$ cat config.mk
export PLATFORM = asap7
export DESIGN_NAME = exception_ctrl
export DESIGN_NICKNAME = d
export VERILOG_FILES = /design/src/rtl/exc_pkg.sv /design/src/rtl/exc_prio_enc.sv /design/src/rtl/exception_ctrl.sv
export SDC_FILE = /design/constraint.sdc
export NUM_CORES = 1
export LEC_CHECK = 0
export BUFFER_PORTS_ARGS = -buffer_cell BUFx3_ASAP7_75t_R
export CAP_MARGIN = 25
export CORE_UTILIZATION = 30
export CORNER = WC
export CTS_CLUSTER_DIAMETER = 15
export DETAILED_ROUTE_END_ITERATION = 16
export HOLD_SLACK_MARGIN = 10.0
export PLACE_DENSITY = 0.66
export SLEW_MARGIN = 20
export SYNTH_ARGS = -nofsm -noshare
export SYNTH_HDL_FRONTEND = slang
export SYNTH_SLANG_ARGS = --single-unit
$ cat constraint.sdc
# times in ps, capacitances in fF
create_clock -name clk -period 401 [get_ports clk]
set_input_delay 60.15 -clock clk [delete_from_list [all_inputs] [get_ports clk]]
set_output_delay 60.15 -clock clk [all_outputs]
set_load 1 [all_outputs]
$ cat src/rtl/exc_pkg.sv
// Shared types and constants for the exception controller.
// The ESR layout depends on module parameters, so only the fixed pieces are
// kept here:
//   sync  : ESR = zext(EStatus)
//   async : ESR = flag bit at STATUS_W, source index in the low bits
//   ESR[N-1] is a sticky double-fault bit, set by ESync while in HANDLER.
package exc_pkg;

  typedef enum logic {
    IDLE    = 1'b0,
    HANDLER = 1'b1
  } exc_state_t;

  // EDataSel read-mux codes
  localparam logic [1:0] SEL_ELR  = 2'b00;
  localparam logic [1:0] SEL_ESR  = 2'b01;
  localparam logic [1:0] SEL_ERR  = 2'b10;
  localparam logic [1:0] SEL_PEND = 2'b11;

  // Number of ESR bits below the top bit that hold the double-fault flag
  localparam int ESR_DFAULT_FROM_MSB = 0;

endpackage

$ cat src/rtl/exc_prio_enc.sv
// Fixed-priority encoder: bit 0 of the request vector has the highest priority.
module exc_prio_enc #(
  parameter int NUM_SRC = 4,
  parameter int IDX_W   = 2
) (
  input  logic [NUM_SRC-1:0] req_i,
  output logic               valid_o,
  output logic [IDX_W-1:0]   idx_o
);

  // Scan from the top down so that the lowest set index is the last one written
  always_comb begin
    valid_o = |req_i;
    idx_o   = '0;
    for (int i = NUM_SRC - 1; i >= 0; i--) begin
      if (req_i[i]) idx_o = IDX_W'(i);
    end
  end

endmodule

$ cat src/rtl/exception_ctrl.sv
// Exception controller for the single-cycle LEGv8 datapath.
// It arbitrates one synchronous fault and NUM_SRC edge-triggered async
// requests, captures ELR/ESR/ERR on entry, and serves ERET and register reads.
// Optional feature: define EXC_VECTORED_EN to give each async source its own
// handler vector. Without it, every exception enters at VEC_BASE.
//
// state   | meaning
// IDLE    | normal execution; may take sync fault or lowest pending source
// HANDLER | inside handler; no nesting, waiting for ERet
module exception_ctrl
  import exc_pkg::*;
#(
  parameter int           N          = 64,
  parameter int           NUM_SRC    = 4,
  parameter int           STATUS_W   = 4,
  parameter logic [N-1:0] VEC_BASE   = 'hD8,
  parameter logic [N-1:0] VEC_STRIDE = 'h20
) (
  input  logic                clk,
  input  logic                reset,
  input  logic                ESync,
  input  logic [STATUS_W-1:0] EStatus,
  input  logic [NUM_SRC-1:0]  exc_req,
  input  logic                ERet,
  input  logic [N-1:0]        NextPC_X,
  input  logic [N-1:0]        imem_addr_X,
  input  logic [N-1:0]        ALUBranch_X,
  input  logic [1:0]          EDataSel,
  output logic                EProc_X,
  output logic [N-1:0]        EVAddr_X,
  output logic [N-1:0]        PCBranch_X,
  output logic [N-1:0]        readData_X,
  output logic                ExcAck
);

  localparam int IDX_W = (NUM_SRC > 1) ? $clog2(NUM_SRC) : 1;
  localparam logic [N-1:0] ONE            = {{(N-1){1'b0}}, 1'b1};
  localparam logic [N-1:0] ESR_ASYNC_FLAG = ONE << STATUS_W;

`ifdef EXC_VECTORED_EN
  localparam bit VECTORED = 1'b1;
`else
  localparam bit VECTORED = 1'b0;
`endif

  exc_state_t         state_q, state_d;
  logic [NUM_SRC-1:0] req_prev_q;
  logic [NUM_SRC-1:0] pending_q, pending_d;
  logic [NUM_SRC-1:0] pend_clr;
  logic [N-1:0]       elr_q, elr_d;
  logic [N-1:0]       esr_q, esr_d;
  logic [N-1:0]       err_q, err_d;
  logic               ack_q;
  logic               pend_valid;
  logic [IDX_W-1:0]   pend_idx;
  logic [N-1:0]       pend_idx_ext;
  logic               take_sync;
  logic               take_async;

  exc_prio_enc #(
    .NUM_SRC (NUM_SRC),
    .IDX_W   (IDX_W)
  ) u_prio (
    .req_i   (pending_q),
    .valid_o (pend_valid),
    .idx_o   (pend_idx)
  );

  assign pend_idx_ext = {{(N-IDX_W){1'b0}}, pend_idx};

  // State register
  always_ff @(posedge clk or negedge reset) begin
    if (!reset) state_q <= IDLE;
    else        state_q <= state_d;
  end

  // Next-state logic: one take per IDLE visit, ERet is the only way out
  always_comb begin
    state_d = state_q;
    unique case (state_q)
      IDLE:    if (ESync || pend_valid) state_d = HANDLER;
      HANDLER: if (ERet)                state_d = IDLE;
      default: state_d = IDLE;
    endcase
  end

  // Take decode: a sync fault always beats pending async sources
  always_comb begin
    take_sync  = 1'b0;
    take_async = 1'b0;
    if (state_q == IDLE) begin
      take_sync  = ESync;
      take_async = ~ESync & pend_valid;
    end
  end

  assign EProc_X = take_sync | take_async;

  // Capture-register and pending next values; a new edge beats a clear of the same bit
  always_comb begin
    elr_d    = elr_q;
    err_d    = err_q;
    esr_d    = esr_q;
    pend_clr = '0;
    if (EProc_X) begin
      elr_d = NextPC_X;
      err_d = imem_addr_X;
      if (take_sync) begin
        esr_d = {{(N-STATUS_W){1'b0}}, EStatus};
      end else begin
        esr_d    = ESR_ASYNC_FLAG | pend_idx_ext;
        pend_clr = NUM_SRC'(1) << pend_idx;
      end
    end else if (state_q == HANDLER && ESync) begin
      esr_d[N-1-ESR_DFAULT_FROM_MSB] = 1'b1;
    end
    pending_d = (pending_q & ~pend_clr) | (exc_req & ~req_prev_q);
  end

  // Capture registers, pending flags, edge history and entry acknowledge
  always_ff @(posedge clk or negedge reset) begin
    if (!reset) begin
      elr_q      <= '0;
      esr_q      <= '0;
      err_q      <= '0;
      pending_q  <= '0;
      req_prev_q <= '0;
      ack_q      <= 1'b0;
    end else begin
      elr_q      <= elr_d;
      esr_q      <= esr_d;
      err_q      <= err_d;
      pending_q  <= pending_d;
      req_prev_q <= exc_req;
      ack_q      <= EProc_X;
    end
  end

  assign ExcAck = ack_q;

  // Handler entry address; only meaningful while EProc_X is high
  assign EVAddr_X = (VECTORED && !ESync)
                  ? VEC_BASE + (pend_idx_ext + ONE) * VEC_STRIDE
                  : VEC_BASE;

  assign PCBranch_X = (state_q == HANDLER && ERet) ? elr_q : ALUBranch_X;

  // Read mux for MRS-style accesses
  always_comb begin
    readData_X = '0;
    case (EDataSel)
      SEL_ELR:  readData_X = elr_q;
      SEL_ESR:  readData_X = esr_q;
      SEL_ERR:  readData_X = err_q;
      SEL_PEND: readData_X = {{(N-NUM_SRC){1'b0}}, pending_q};
      default:  readData_X = '0;
    endcase
  end

endmodule

==> metrics.cfg <==
[floorplanning]
die_height_um = 22.35
ios = 400
die-area_um2 = 499.4
core_area_um2 = 411.2
fp.dieW_um = 22.35
start_util_pct = 30.21
num_rows = 75

[global_route]
grt-busiest-layer = M2
grt_pass1_vias = 11320
gr-total-overflow = 0
grt.m3_usage_pct = 17.64
grt_first_pass_wirelength_mm = 5.784
m4_usage_pct = 3.998
grt_max_degree = 67
grtUsageTotal_pct = 9.083
grtUsagem2_pct = 19.72

[clock_network]
cts.sinks = 144
clkLatencyLatePin_ps = 129
cts.reportedPaths.clkPinSlew_ps = 23
cts_max_path_buffers = 2
cts_tree = done
numCtsBuffers = 17
htree_levels = 4
cts_root_buffer = BUFx4

[routing]
wl_m4_um = 485
wirelength_mm = 4.090
antenna_left = 0
drc = 0
m2_length_mm = 1.466
first_pass_iters = 4
wl_per_cell_um = 2.047
vias = 12280
first_iter_violations = 257
m3WireLength_mm = 1.939
viasPerCell = 6.147

[placement]
portBuffers = 335
dpl.cell_count = 1518
dp_hpwl_mm = 2.655
dpl_cell_area_um2 = 157.2
gp_congestion = 0.5621

[cells_and_area]
multiInputGateArea_um2 = 51.72
mostFrequentLayoutCells = BUFx2 (425), BUFx3 (340), AO21x1 (205), TIEHIx1 (148), DFFASRHQNx1 (144)
nets = 2041
drive_above_1_share_pct = 55.09
fin_cells = 1998
diodes = 0
final_common_cell = BUFx2
postLayoutCellArea_um2 = 203.2
regArea_um2 = 54.59
area_growth_pct = 63.57
fill_cells = 1927

[synth]
avgSynthCellArea_um2 = 0.1278
synth-seq-area-share_pct = 43.94
ys_types = 26
synthCells = 972
synth-seq-cells = 144
yosys_warnings = 1
syn_area_um2 = 124.2

[timing]
clock.fmax_ghz = 1.976
tightest_slew_ps = 243.4
clock-skew-final_ps = 6.906
timing.final.crit_share_pct = 126.2
setup_viol = 137
final_max_slew_viol_count = 0
whs_ps = 26.44
rsz0062_at_grt = true
timing.setup.tns_ps = -7184
fin_ws_ps = -105.0
maxSlewHeadroom_pct = 23.94
hold_violations = 0
fin_crit_ps = 506.0

[worst_hold_path]
min_from = ESync
min_path_type = in2reg

[critical_path]
cp_data_arrival_time_ps = 446
cpLargestDelayFamily = buffers and inverters
worstPathMaxFanout = 20
worst-setup-path-type = reg2out
crit_required_ps = 341
r2r-start = state_q$_DFF_PN0_
crit_start = state_q$_DFF_PN0_
cp_slowest_stage_delay_ps = 104
r2r_setup_slack_ps = -26
path_buf_inv = 3
end_kind = primary output
path_cells = INVx3 > NAND2x2 > BUFx6f > AO21x1 > BUFx3
cpMaxStageDelayCell = DFFASRHQNx1
crit_path_start_kind = flip-flop

[outcome]
status = complete, but fails checks
violations = negative setup slack

[job]
drv_cap = 0

[power]
leakagePower_nw = 2363
pwr_density_cell_mw_per_mm2 = 5276
ir_worst_vdd_mv = 2.371
finalPower_mw = 1.072

## sequential cells by signal, summed over array words and instances (netlist names)
signal      count
ExcAck          1
elr_q          64
err_q          64
pending_q       4
req_prev_q      4
esr_q           6
state_q         1
## path summary, 6_finish.rpt
| check | to | depth (start not counted) |
|---|---|---|
| worst max-delay path | PCBranch_X[45] | 5 |
| worst min-delay path | esr_q[3]$_DFFE_PN0P_ | 4 |
| worst max register to register | err_q[63]$_DFFE_PN0P_ | 9 |
| worst min register to register | pending_q[1]$_DFF_PN0_ | 1 |
| max in group asynchronous | err_q[17]$_DFFE_PN0P_ | 5 |
| min in group asynchronous | err_q[37]$_DFFE_PN0P_ | 5 |
## kinds of logic after synthesis
group                  after synthesis  share of synthesized area (%)
buffers and inverters              272                          15.01
DFF                                144                          43.94
and+or+nand+nor                    269                          18.99
other                                2                        0.07042
AOI/OAI and AO/OA                  285                          21.98
## worst min-delay path, stage by stage
cell,delay (ps)
BUFx2,24
BUFx3,29
AO32x1,36
BUFx2,28
## area by class of cell
class | count | share of cell area, %
inverters | 76 | 1.780
repair buffers | 833 | 36.59
well taps | 150 | 2.153
flip-flops and latches | 144 | 26.87
multi-input cells | 554 | 25.45
clock buffers | 26 | 2.375
repair inverters | 1 | 0.05741
tie cells | 208 | 4.478
clock inverters | 6 | 0.2511
## power breakdown
| group | internal [mW] | switching, mW |
|---|---|---|
| Combinational | 0.233 | 0.161 |
| Sequential | 0.321 | 0.0226 |
| Clock | 0.198 | 0.134 |
| Total | 0.752 | 0.318 |
## metrics by stage
| step | setup WS (ps) | util, % |
|---|---|---|
| 2_1_floorplan | 21.75 | - |
| 3_3_place_gp | 10.82 | 38.23 |
| 3_5_place_dp | 6.447 | 38.23 |
| 4_1_cts | -104.8 | 45.84 |
| 5_1_grt | -127.5 | 49.42 |
| 6_report | -105.0 | 49.42 |
## synthesized netlist by cell type, drive strengths merged
library cell	n	area, um^2
TIELO	1	0.04374
OAI22	2	0.2916
OR2	3	0.2624
AND2	65	5.686
OAI21	2	0.2333
AND5	1	0.1166
NOR2	73	6.386
NAND2	64	5.599
BUF	196	15.29
AND4	1	0.1166
AOI21	4	0.4666
AO32	2	0.2333
OA211	63	7.348
AO22	3	0.3937
AND3	62	5.424
DFFASRHQN	144	54.59
OA21	3	0.3062
AO21	206	18.04
TIEHI	1	0.04374
INV	76	3.353
## layer usage
layer  vias to the layer above  share of wire [%]
M6                           0                  0
M2                        6538                 36
M1                        4595                  -
M4                         238                 12
M7                           -                  0
M5                           0                4.9
M3                         910                 47
## timing repair
action                                  CTS  global route
setup buffers                            21            54
pin swaps                                10            96
hold buffers                            315            40
hold endpoints to repair                208            40
endpoints found under the setup margin   85           231
cloned                                    3            17
No activity file was read; power rests on OpenSTA's default activity.
